$ cat config.mk
export PLATFORM = ihp-sg13g2
export DESIGN_NAME = pipeline_hazard_ctrl
export DESIGN_NICKNAME = d
export VERILOG_FILES = /design/src/rtl/pipe_ctrl_pkg.sv /design/src/rtl/pipe_ctrl_hazard_cmp.sv /design/src/rtl/pipeline_hazard_ctrl.sv
export SDC_FILE = /design/constraint.sdc
export NUM_CORES = 1
export LEC_CHECK = 0
export ABC_AREA = 1
export BUFFER_PORTS_ARGS = -buffer_cell sg13g2_buf_4
export CAP_MARGIN = 20
export CORE_MARGIN = 22
export CORE_UTILIZATION = 59
export DETAILED_ROUTE_END_ITERATION = 10
export PLACE_DENSITY = 0.95
export SLEW_MARGIN = 25
export SYNTH_ARGS = -nofsm -noshare
export SYNTH_HDL_FRONTEND = slang
export SYNTH_SLANG_ARGS = --single-unit
$ cat constraint.sdc
create_clock -name i_clk -period 2.6 [get_ports i_clk]
set_clock_uncertainty 0.2 [all_clocks]
set_input_delay 0.39 -clock i_clk [delete_from_list [all_inputs] [get_ports i_clk]]
set_output_delay 0.39 -clock i_clk [all_outputs]
set_load 0.1 [all_outputs]
$ cat src/rtl/pipe_ctrl_pkg.sv
// Shared types for the pipeline hazard controller: scoreboard entry, forward selects, FSM states.
package pipe_ctrl_pkg;

  localparam int unsigned RF_AW      = 5;
  localparam int unsigned NUM_STAGES = 3;

  localparam logic [RF_AW-1:0] REG_ZERO = '0;

  typedef enum logic [1:0] {
    FWD_RF  = 2'b00,
    FWD_MEM = 2'b01,
    FWD_WB  = 2'b10
  } fwd_sel_e;

  typedef enum logic [1:0] {
    RUN    = 2'd0,
    FLUSH  = 2'd1,
    FREEZE = 2'd2
  } ctrl_state_e;

  typedef struct packed {
    logic             valid;
    logic [RF_AW-1:0] rd;
    logic             wr_en;
    logic             is_load;
  } sb_entry_t;

endpackage

$ cat src/rtl/pipe_ctrl_hazard_cmp.sv
// Compares one in-flight scoreboard entry against one ID source operand.
module pipe_ctrl_hazard_cmp
  import pipe_ctrl_pkg::*;
(
  input  sb_entry_t        entry,
  input  logic [RF_AW-1:0] rs,
  input  logic             rs_used,
  output logic             hit_c
);

  // Load flag is consumed by the top, not by the match itself.
  logic unused_load;
  assign unused_load = entry.is_load;

  // x0 is hard-wired, so it never creates a dependency.
  assign hit_c = entry.valid & entry.wr_en & rs_used &
                 (entry.rd == rs) & (rs != REG_ZERO);

endmodule

$ cat src/rtl/pipeline_hazard_ctrl.sv
// Stall/flush/forward controller for the 5-stage core; tracks rd of EX/MEM/WB instructions.
// PIPELINE_HAZARD_FWD_EN: enables EX operand forwarding; otherwise every RAW dependency stalls.
module pipeline_hazard_ctrl
  import pipe_ctrl_pkg::*;
#(
  parameter int unsigned REG_AW       = 5,
  parameter int unsigned FLUSH_CYCLES = 1
) (
  input  logic              i_clk,
  input  logic              i_rst,
  input  logic              i_id_valid,
  input  logic [REG_AW-1:0] i_id_rs1,
  input  logic [REG_AW-1:0] i_id_rs2,
  input  logic              i_id_rs1_used,
  input  logic              i_id_rs2_used,
  input  logic [REG_AW-1:0] i_id_rd,
  input  logic              i_id_reg_wr_en,
  input  logic              i_id_is_load,
  input  logic              i_ex_pc_sel,
  input  logic              i_mem_busy,
  output logic              o_if_stall,
  output logic              o_id_stall,
  output logic              o_flush_if_id,
  output logic              o_flush_id_ex,
  output logic              o_freeze,
  output logic [1:0]        o_fwd_a_sel,
  output logic [1:0]        o_fwd_b_sel,
  output logic              o_ex_valid,
  output logic              o_mem_valid,
  output logic              o_wb_valid
);

  localparam int unsigned CNT_W = 3;
`ifdef PIPELINE_HAZARD_FWD_EN
  localparam int unsigned NUM_CMP = 2;
`else
  localparam int unsigned NUM_CMP = 3;
`endif

  ctrl_state_e      state_q, state_d;
  logic [CNT_W-1:0] cnt_q, cnt_d;
  sb_entry_t        sb_q [NUM_STAGES];
  sb_entry_t        id_entry;
  logic [RF_AW-1:0] rs1, rs2;
  logic [NUM_CMP-1:0] hit_a, hit_b;
  logic             redirect;
  logic             hazard_stall;
  logic             ex_bubble;

  assign rs1      = RF_AW'(i_id_rs1);
  assign rs2      = RF_AW'(i_id_rs2);
  assign id_entry = '{valid: i_id_valid, rd: RF_AW'(i_id_rd),
                      wr_en: i_id_reg_wr_en, is_load: i_id_is_load};

  // Index 0 = EX, 1 = MEM, 2 = WB.
  for (genvar s = 0; s < NUM_CMP; s++) begin : g_cmp
    pipe_ctrl_hazard_cmp u_cmp_a (
      .entry   (sb_q[s]),
      .rs      (rs1),
      .rs_used (i_id_rs1_used),
      .hit_c   (hit_a[s])
    );
    pipe_ctrl_hazard_cmp u_cmp_b (
      .entry   (sb_q[s]),
      .rs      (rs2),
      .rs_used (i_id_rs2_used),
      .hit_c   (hit_b[s])
    );
  end

  assign redirect = i_ex_pc_sel & sb_q[0].valid;

`ifdef PIPELINE_HAZARD_FWD_EN
  // Only a load still in EX cannot be forwarded in time.
  assign hazard_stall = i_id_valid & sb_q[0].is_load & (hit_a[0] | hit_b[0]);
`else
  assign hazard_stall = i_id_valid & ((|hit_a) | (|hit_b));
`endif

  // FSM state register.
  always_ff @(posedge i_clk) begin
    if (i_rst) begin
      state_q <= RUN;
      cnt_q   <= '0;
    end else begin
      state_q <= state_d;
      cnt_q   <= cnt_d;
    end
  end

  // Next state and control outputs; FREEZE resolves like RUN once memory is ready.
  always_comb begin
    state_d       = state_q;
    cnt_d         = cnt_q;
    o_if_stall    = 1'b0;
    o_id_stall    = 1'b0;
    o_flush_if_id = 1'b0;
    o_flush_id_ex = 1'b0;
    o_freeze      = 1'b0;
    if (i_rst) begin
      o_flush_if_id = 1'b1;
      o_flush_id_ex = 1'b1;
      state_d       = RUN;
      cnt_d         = '0;
    end else begin
      case (state_q)
        RUN, FREEZE: begin
          if (i_mem_busy) begin
            o_freeze   = 1'b1;
            o_if_stall = 1'b1;
            o_id_stall = 1'b1;
            state_d    = FREEZE;
          end else if (redirect) begin
            o_flush_if_id = 1'b1;
            o_flush_id_ex = 1'b1;
            if (FLUSH_CYCLES > 1) begin
              state_d = FLUSH;
              cnt_d   = CNT_W'(FLUSH_CYCLES - 1);
            end else begin
              state_d = RUN;
            end
          end else begin
            state_d = RUN;
            if (hazard_stall) begin
              o_if_stall    = 1'b1;
              o_id_stall    = 1'b1;
              o_flush_id_ex = 1'b1;
            end
          end
        end
        FLUSH: begin
          o_flush_if_id = 1'b1;
          if (i_mem_busy) begin
            o_freeze   = 1'b1;
            o_if_stall = 1'b1;
            o_id_stall = 1'b1;
          end else if (cnt_q <= CNT_W'(1)) begin
            state_d = RUN;
            cnt_d   = '0;
          end else begin
            cnt_d = cnt_q - CNT_W'(1);
          end
        end
        default: state_d = RUN;
      endcase
    end
  end

  assign ex_bubble = o_flush_id_ex | o_id_stall | ~i_id_valid;

  // Scoreboard shifts with the pipe; held while memory is busy.
  always_ff @(posedge i_clk) begin
    if (i_rst) begin
      for (int i = 0; i < int'(NUM_STAGES); i++) sb_q[i] <= '0;
    end else if (!o_freeze) begin
      sb_q[2] <= sb_q[1];
      sb_q[1] <= sb_q[0];
      if (ex_bubble) sb_q[0] <= '0;
      else           sb_q[0] <= id_entry;
    end
  end

  assign o_ex_valid  = sb_q[0].valid;
  assign o_mem_valid = sb_q[1].valid;
  assign o_wb_valid  = sb_q[2].valid;

`ifdef PIPELINE_HAZARD_FWD_EN
  fwd_sel_e fwd_a_q, fwd_b_q, fwd_a_d, fwd_b_d;

  // Newest producer wins: current EX (moving to MEM) beats current MEM (moving to WB).
  always_comb begin
    fwd_a_d = FWD_RF;
    fwd_b_d = FWD_RF;
    if (hit_a[0])      fwd_a_d = FWD_MEM;
    else if (hit_a[1]) fwd_a_d = FWD_WB;
    if (hit_b[0])      fwd_b_d = FWD_MEM;
    else if (hit_b[1]) fwd_b_d = FWD_WB;
  end

  always_ff @(posedge i_clk) begin
    if (i_rst) begin
      fwd_a_q <= FWD_RF;
      fwd_b_q <= FWD_RF;
    end else if (!o_freeze) begin
      if (ex_bubble) begin
        fwd_a_q <= FWD_RF;
        fwd_b_q <= FWD_RF;
      end else begin
        fwd_a_q <= fwd_a_d;
        fwd_b_q <= fwd_b_d;
      end
    end
  end

  assign o_fwd_a_sel = fwd_a_q;
  assign o_fwd_b_sel = fwd_b_q;

  // WB entry only reports its valid bit when forwarding covers the hazard.
  logic unused_wb;
  assign unused_wb = ^{sb_q[2].rd, sb_q[2].wr_en, sb_q[2].is_load};
`else
  assign o_fwd_a_sel = 2'(FWD_RF);
  assign o_fwd_b_sel = 2'(FWD_RF);
`endif

endmodule

==> flow_summary.ini, run 1 <==
[hold_path]
hold_path_depth = 2
hp-start = sb_q[0][17]
min_path_type = reg -> reg
min_to = sb_q[0][17]

[timing]
finalSetupViolCount = 0
finalHoldViolCount = 0
fin_crit_ns = 2.06
grt_setup_unrepaired = false
finalSetupTns_ns = 0
worst_slew_pin_slew_ns = 0.190
max_freq_mhz = 486
fin_crit_sh_pct = 79.1
relSlewSlack_pct = 92.4
drv_fanout = 0
final_max_slew_viol_count = 0

[final_layout]
syn_to_final_growth_pct = 26.0
regArea_um2 = 1030
drive_gt1_share_pct = 18.3
max_flop_register = sb_q
final_common_cell = nand2_1
nFillCells = 209
final_cell_mix = nand2_1 (52), buf_4 (30), inv_1 (21), dfrbpq_1 (21), tiehi (21)
num_antenna_cells = 0
fin_nets = 269
reg_top3 = sb_q: 21 flops
largest_reg_flops = 21
multi_input_area_um2 = 1290
finalInstanceArea_um2 = 3140

[cts]
clock_path_buffers = 2
clkLatencyLatePin_ns = 0.20
clock_sinks = 21
post-cts-setup-buffers = 0
clk_pin_slew_worst_paths_ns = 0.06
cts_tree = done
hold_buffers = 0
ctsResizeCount = 0
cts_root_buffer = buf_2
cts-htree-levels = 2
cts_buffers = 5

[synthesis]
synth_area_um2 = 2490
synthCells = 188
synth_top_area_cell = dfrbpq_1
synth_seq_area_share_pct = 41.3
ys_seq_elements = 21
avgSynthCellArea_um2 = 13.3
synth.distinct_cells = 19
synth_top_area_share_pct = 41.3
synthTopCellsByArea = dfrbpq_1 (41%), nand2_1 (15%), xnor2_1 (10%)
yosys_warnings = 1

[die]
num_io_pins = 36
dieArea_um2 = 11900
core_um2 = 4160
fp.dieW_um = 109
initial_core_util_pct = 59.8
well_tap_count = 0
die_h_um = 109
rows = 17

[power]
swShare_pct = 21.5
switchingPower_w = 0.000144
p_clk_share_pct = 16.9
power.leakage_nw = 79.9
ir_worst_vdd_mv = 2.28
cellPowerDensity_nw_per_um2 = 212
seqPwrFrac_pct = 67.2
power.internal_w = 0.000523
p_comb_share_pct = 15.9

[worst_setup_path]
path_cells = buf_4, inv_1, a21oi_1, nand2_1, nor2_1, nand2_1, nand3_1, nand2_1, nand2_2, nand2_2, buf_1, o21ai_1, buf_4
arrival_ns = 1.47
end_kind = output port
crit_top_cell = nand2_1
ff2ff_setup_slack_ns = 1.24
r2r-start = sb_q[0][23]
cp_data_required_time_ns = 2.01
cp_top_family = buffers and inverters
rr_worst_depth = 12
start_kind = input pin
timing_worst_setup_path_type = in -> out
critPathSlowestCell = buf_4
cp_num_buf_inv = 4
r2r_end = sb_q[0][1]
cp_max_fo = 5
max_stage_delay_ns = 0.20

[outcome]
outcome = complete, no violations

[routing]
drt_iter0_drc = 77
routed_via_density = 4.98
routedWlPerCell_um = 20.1
final_antenna_net_count = 0
firstDrtPassIters = 4
vias = 1224
drcViolationCount = 0
drt_wl_total_um = 4950

[placed_design]
port_buffers = 30
placed_area_um2 = 3080
dp_hpwl_um = 4180
gp_congestion = 0.548

[grt]
grt_max_degree = 9
antenna_found_initial = 0
grt_usage_pct = 6.34
first_global_vias = 1307
overflow = 0
grt_first_pass_wirelength_um = 8310

[run]
drv_cap = 0
-- layer usage --
layer	vias to the layer above	routed length [um]	GRT usage, %
Metal1	693	-	-
Metal2	503	2620	16.2
Metal3	26	2150	9.99
Metal4	2	168	0
Metal5	-	13	0
-- worst reg2reg max path, delay by kind of cell, from the launching register on --
kind	cells	stage delay, ns
flops	1	0.23
simple gates	11	0.71
buf+inv	1	0.13
-- synthesized netlist by cell type --
master    count
nor4_1        2
nor2b_1       4
nor2_2        2
inv_2         2
nand2_1      52
a21oi_1       5
nor3_1        2
dfrbpq_1     21
nor2_1       13
buf_1         7
xor2_1        6
nand3_1      11
o21ai_1      17
inv_1        18
tiehi         1
and3_1        1
tielo         1
xnor2_1      18
nand2_2       5
-- layout make-up --
cell class                      instances  area share [%]
Sequential cell                        21            32.8
Tie cell                               25            5.78
Clock inverter                          3           0.520
Clock buffer                            5            1.45
Multi-Input combinational cell        138            41.1
Inverter                               20            3.58
Timing Repair Buffer                   34            14.8
-- logic make-up after synthesis --
| logic type | synth area share [%] |
|---|---|
| compound gates | 8.01 |
| other cells | 0.583 |
| xor+xnor | 14.0 |
| flops | 41.3 |
| buf+inv | 6.55 |
| simple gates | 29.6 |
-- power by group through the flow --
| stage | Combinational [W] | Clock [W] | Sequential [W] |
|---|---|---|---|
| 6_report | 0.000106 | 0.000113 | 0.000448 |
| 5_1_grt | 0.000114 | 0.000128 | 0.000448 |
| 4_1_cts | 0.000105 | 0.000115 | 0.000448 |
| 3_5_place_dp | 0.000105 | 0 | 0.000457 |
| 3_3_place_gp | 0.000102 | 0 | 0.000456 |
| 2_1_floorplan | 0.0000614 | 0 | 0.000461 |
-- how the worst max path moves through the flow --
stage | end | from | slack, ns | cells past startpoint
6_report | o_flush_id_ex | i_id_rs1[3] | 0.54 | 13
2_1_floorplan | o_if_stall | sb_q[0][7] | 0.17 | 11
5_1_grt | o_flush_id_ex | sb_q[0][23] | 0.35 | 12
3_3_place_gp | o_flush_id_ex | i_id_rs2_used | 0.58 | 13
4_1_cts | o_flush_id_ex | i_id_rs1[3] | 0.54 | 13
3_5_place_dp | o_flush_id_ex | i_id_rs1[3] | 0.54 | 13
-- through the flow --
stage | cells | setup WS, ns | hold WS (ns) | utilization (%) | total power (W)
3_3_place_gp | 238 | 0.579 | 0.0882 | 73.9 | 0.000559
4_1_cts | 246 | 0.537 | 0.122 | 75.4 | 0.000669
5_1_grt | 246 | 0.353 | 0.132 | 75.4 | 0.000690
2_1_floorplan | 211 | 0.174 | 0.0776 | - | 0.000522
6_report | 246 | 0.542 | 0.120 | 75.4 | 0.000667
3_5_place_dp | 238 | 0.538 | 0.104 | 73.9 | 0.000562
Power figures use the tool's default switching activity.
==> run 2, diff against run 1 <==
Settings changed: ABC_AREA 1 to 0, CORE_UTILIZATION 59 to 54, PLACE_DENSITY 0.95 to 0.9.
Clock period 2.6 ns to 2 ns, I/O delays scaled along.
==> run 2 against run 1 <==
  * First-iteration DRC count is 29% higher
  * Setup slack worse by 0.48 ns
  * Flip-flop and latch count stayed put
  * Register-to-register slack lost 0.79 ns
  * Die area increased by 3.5%
  * Total power increased by 32%
  * Critical path type is now reg -> out
  * Largest power group unchanged
==> flow_summary.ini, run 2 <==
[cts]
clock_sinks = 21
cts_root_buffer = buf_2
clock_path_buffers = 2
cts-htree-levels = 2
cts_tree = done
hold_buffers = 0
clk_pin_slew_worst_paths_ns = 0.07
cts_buffers = 5
clkLatencyLatePin_ns = 0.20

[final_layout]
regArea_um2 = 1050
max_flop_register = sb_q
drive_gt1_share_pct = 24.9
fin_nets = 240
stdcell_count = 217
nFillCells = 182
final_common_cell = buf_4
final_cell_mix = buf_4 (27), xor2_1 (24), nand2_1 (21), tiehi (21)
syn_to_final_growth_pct = 31.6
num_antenna_cells = 0
reg_top3 = sb_q: 21 flops
largest_reg_flops = 21
multi_input_area_um2 = 1330

[worst_setup_path]
cp_top_family = simple AND/OR/NAND/NOR gates
cp_data_required_time_ns = 1.50
start_kind = flip-flop
cp_max_fo = 4
cp_num_buf_inv = 2
timing_worst_setup_path_type = reg -> out
r2r-start = sb_q[0][4]
arrival_ns = 1.44
path_cells = xor2_1, nor4_2, nand4_1, and3_1, o21ai_1, buf_2, a21o_2, buf_8
critPathSlowestCell = dfrbpq_2
end_kind = output port
max_stage_delay_ns = 0.21
cp-startpoint = sb_q[0][4]

[hold_path]
hp-start = i_rst
min_path_type = in -> reg

[synthesis]
synthCells = 156
avgSynthCellArea_um2 = 15.5
yosys_warnings = 1
synth_top_area_cell = dfrbpq_1
synth.distinct_cells = 22
synthFlopType = dfrbpq_1
synth_top_area_share_pct = 42.6
ys_seq_elements = 21
synth_seq_area_share_pct = 42.6
synth_area_um2 = 2410
yosysMostFrequentCell = xor2_1
synthTopCellsByArea = dfrbpq_1 (43%), xor2_1 (14%), nand2_1 (6.6%)
synth_common_cells = xor2_1 (24), nand2_1 (22), dfrbpq_1 (21)

[routing]
final_antenna_net_count = 0
drcViolationCount = 0
drt_wl_total_um = 5510
vias = 1281
routedWlPerCell_um = 25.4
firstDrtPassIters = 4
routed_via_density = 5.90
drt_iter0_drc = 99

[grt]
grt_usage_pct = 6.20
grt_first_pass_wirelength_um = 8210
grt_max_degree = 9
overflow = 0
antenna_found_initial = 0
first_global_vias = 1256

[timing]
max_freq_mhz = 515
finalHoldViolCount = 0
relSlewSlack_pct = 88.7
worst_slew_pin_slew_ns = 0.283
final_max_slew_viol_count = 0
drv_fanout = 0
finalSetupViolCount = 0
whs_ns = 0.0432
fin_crit_sh_pct = 97.1
grt_setup_unrepaired = true
fin_crit_ns = 1.94

[placed_design]
placedCellCount = 206
port_buffers = 30
dp_hpwl_um = 4100
gp_congestion = 0.581

[die]
num_io_pins = 36
die_h_um = 111
well_tap_count = 0
initial_core_util_pct = 56.3
core_um2 = 4290
dieArea_um2 = 12300
rows = 17
fp.dieW_um = 111

[power]
ir_worst_vdd_mv = 2.67
power.leakage_nw = 91.1
cellPowerDensity_nw_per_um2 = 278

[outcome]
outcome = complete, no violations

[run]
drv_cap = 0
## run 2: report_power, final
part           internal (W)  switching [W]
sequential         0.000578     0.00000852
combinational     0.0000590      0.0000909
clock             0.0000544      0.0000915
total              0.000691       0.000191
## run 2: cell families after synthesis
kind of cell / after synthesis / synth area share [%]
compound gates: 29 / 11.4
xor+xnor: 30 / 18.0
buf+inv: 13 / 4.06
flops: 21 / 42.6
other cells: 2 / 0.601
simple gates: 61 / 23.3
## run 2: path summary, 6_finish.rpt
check	end	slack [ns]	cells after the start
worst min-delay path	sb_q[0][20]	0.04	2
worst max register to register	sb_q[0][2]	0.45	8
worst min register to register	sb_q[0][20]	0.13	2
worst max-delay path	o_if_stall	0.06	8
## run 2: layout make-up
class / instances / area share, %
inverter: 2 / 0.342
clock buffer: 5 / 1.43
timing repair buffer: 41 / 17.1
multi-input combinational: 120 / 42.0
tie: 25 / 5.71
sequential: 21 / 32.9
clock inverter: 3 / 0.514
## run 2: what timing repair did
action,CTS,global route
setup buffers,1,2
resized for setup,0,17
setup endpoints to repair,3,3
pin swaps,1,3
## run 2: metal layers
| metal | GRT usage [%] | wire length (um) | vias up |
|---|---|---|---|
| Metal1 | - | - | 641 |
| Metal2 | 16.2 | 2760 | 575 |
| Metal3 | 9.34 | 2320 | 65 |
| Metal4 | 0.158 | 425 | 0 |
| Metal5 | 0 | 0 | - |
## run 2: stage by stage
step | util (%) | total power [W] | setup slack [ns] | cell area (um2) | setup TNS [ns]
finish | 74.1 | 0.000882 | 0.0583 | 3180 | 0
global placement | 69.9 | 0.000728 | 0.117 | 3000 | 0
detailed placement | 69.9 | 0.000733 | 0.0352 | 3000 | 0
global route | 74.1 | 0.000909 | -0.0328 | 3180 | -0.0947
floorplan | - | 0.000686 | -0.394 | 2630 | -0.965
CTS | 71.5 | 0.000871 | 0.0180 | 3070 | 0
==> run 3, diff against run 2 <==
Settings changed: PLACE_DENSITY 0.9 to 0.91.
==> run 3 against run 2 <==
  * Non-clock buffer count rose by 5
  * Clock power barely moved
  * Critical path depth fell by 1
  * Largest cell class unchanged
  * Hold slack improved by 0.030 ns
  * Sequential power barely moved
==> flow_summary.ini, run 3 (synthesis gave the netlist of run 2 again) <==
[power]
swShare_pct = 21.6
p_comb_share_pct = 17.1
seqPwrFrac_pct = 66.4
p_clk_share_pct = 16.5
ir_worst_vdd_mv = 3.41
switchingPower_w = 0.000191
power.leakage_nw = 88.5
cellPowerDensity_nw_per_um2 = 276
power.internal_w = 0.000692

[die]
dieArea_um2 = 12300
well_tap_count = 0
initial_core_util_pct = 56.3
fp.dieW_um = 111
core_um2 = 4290
num_io_pins = 36
die_h_um = 111
rows = 17

[timing]
whs_ns = 0.0732
drv_fanout = 0
final.setup.worst_slack_ns = 0.0720
fin_crit_ns = 1.93
relSlewSlack_pct = 88.9
max_freq_mhz = 519
worst_slew_pin_slew_ns = 0.277
final_max_slew_viol_count = 0
finalSetupViolCount = 0
fin_crit_sh_pct = 96.4
finalHoldViolCount = 0

[routing]
vias = 1305
drcViolationCount = 0
routed_via_density = 5.88
firstDrtPassIters = 4
final_antenna_net_count = 0
routedWlPerCell_um = 25.1
drt_iter0_drc = 141
drt_wl_total_um = 5570

[worst_setup_path]
cp_num_buf_inv = 1
start_kind = flip-flop
r2r_end = sb_q[0][4]
timing_worst_setup_path_type = reg -> out
cp_max_fo = 4
r2r-start = sb_q[0][2]
max_stage_delay_ns = 0.22
arrival_ns = 1.43
critPathSlowestCell = dfrbpq_2
cp_top_family = simple AND/OR/NAND/NOR gates
end_kind = output port
path_cells = xor2_1, nor4_2, nand4_1, and3_1, o21ai_1, a21o_2, buf_8
rr_worst_depth = 7
ff2ff_setup_slack_ns = 0.46
cp_data_required_time_ns = 1.50

[placed_design]
gp_congestion = 0.578
post-place-ws_ns = 0.0599
dp_hpwl_um = 4260
port_buffers = 30

[hold_path]
hold_path_depth = 3
min_to = sb_q[0][3]
min_path_type = in -> reg
hp-start = i_id_rd[1]

[cts]
clock_sinks = 21
cts_root_buffer = buf_2
clkLatencyLatePin_ns = 0.20
clock_path_buffers = 2
hold_buffers = 0
cts_buffers = 5
clk_pin_slew_worst_paths_ns = 0.06
cts_tree = done
cts-htree-levels = 2

[grt]
top_usage_layer = Metal2
grt_max_degree = 9
overflow = 0
grt_first_pass_wirelength_um = 8020
antenna_found_initial = 0
metal4_usage_pct = 0.119
grt_use_metal3_pct = 9.02
first_global_vias = 1245
grt_usage_pct = 6.00
grtUsagemetal2_pct = 15.7

[final_layout]
reg_top3 = sb_q: 21 flops
final_cell_mix = buf_4 (27), xor2_1 (24), nand2_1 (21), tiehi (21), buf_1 (15)
nFillCells = 190
syn_to_final_growth_pct = 32.4
multi_input_area_um2 = 1310
num_antenna_cells = 0
fin_nets = 245
largest_reg_flops = 21
drive_gt1_share_pct = 24.3
final_common_cell = buf_4
regArea_um2 = 1050
max_flop_register = sb_q

[outcome]
outcome = complete, no violations

[run]
drv_cap = 0
==> run 3: cell types whose count changed in the layout (fill, tap and decap cells not counted) <==
cell	change
dfrbpq_1	-2
nor4_1	+2
dfrbpq_2	+2
buf_1	+5
nor4_2	-2
==> run 3: power groups by stage <==
stage                     Sequential, W  Combinational, W  Clock, W
after global routing           0.000585          0.000159  0.000168
after global placement         0.000594          0.000134         0
after detailed placement       0.000595          0.000139         0
final                          0.000586          0.000151  0.000146
after floorplan                0.000599         0.0000870         0
after CTS                      0.000584          0.000141  0.000150
==> run 3: layout make-up <==
class / count / area share [%]
multi-input cells: 120 / 41.0
flip-flops and latches: 21 / 32.9
repair buffers: 46 / 18.2
tie cells: 25 / 5.68
clock buffers: 5 / 1.42
clock inverters: 3 / 0.511
inverters: 2 / 0.341
==> run 3: worst max-delay path by stage <==
stage	start	to	slack (ns)	depth (start not counted)
global route	sb_q[0][3]	o_if_stall	-0.08	7
CTS	sb_q[0][20]	o_id_stall	-0.02	7
finish	sb_q[0][2]	o_id_stall	0.07	7
detailed placement	i_id_rs1[2]	o_id_stall	0.06	8
global placement	i_id_rs1[2]	o_id_stall	0.09	8
floorplan	sb_q[0][7]	o_if_stall	-0.39	5
==> run 3: repair_timing <==
item / in CTS / in global routing
endpoints found under the setup margin: 3 / 3
setup buffers: 0 / 8
resized for setup: 2 / 15
pin swaps: 1 / 10
gates cloned: 0 / 0
==> run 3: per-stage QoR <==
step / util [%] / cells / setup TNS [ns] / total power [W] / area [um2]
floorplan: - / 179 / -0.965 / 0.000686 / 2630
global route: 74.6 / 222 / -0.243 / 0.000913 / 3200
global placement: 69.9 / 206 / 0 / 0.000728 / 3000
finish: 74.6 / 222 / 0 / 0.000883 / 3200
detailed placement: 69.9 / 206 / 0 / 0.000734 / 3000
CTS: 71.8 / 214 / -0.0412 / 0.000876 / 3080
==> run 3: metal layers <==
metal / vias to the layer above / wire length [um]
Metal1: 653 / -
Metal2: 604 / 2940
Metal3: 48 / 2340
Metal4: 0 / 283
Metal5: - / 0
==> run 3: tightest hold or removal path: stages <==
cell and delay, ns:
buf_4 0.06, nand4_1 0.04, o21ai_1 0.05
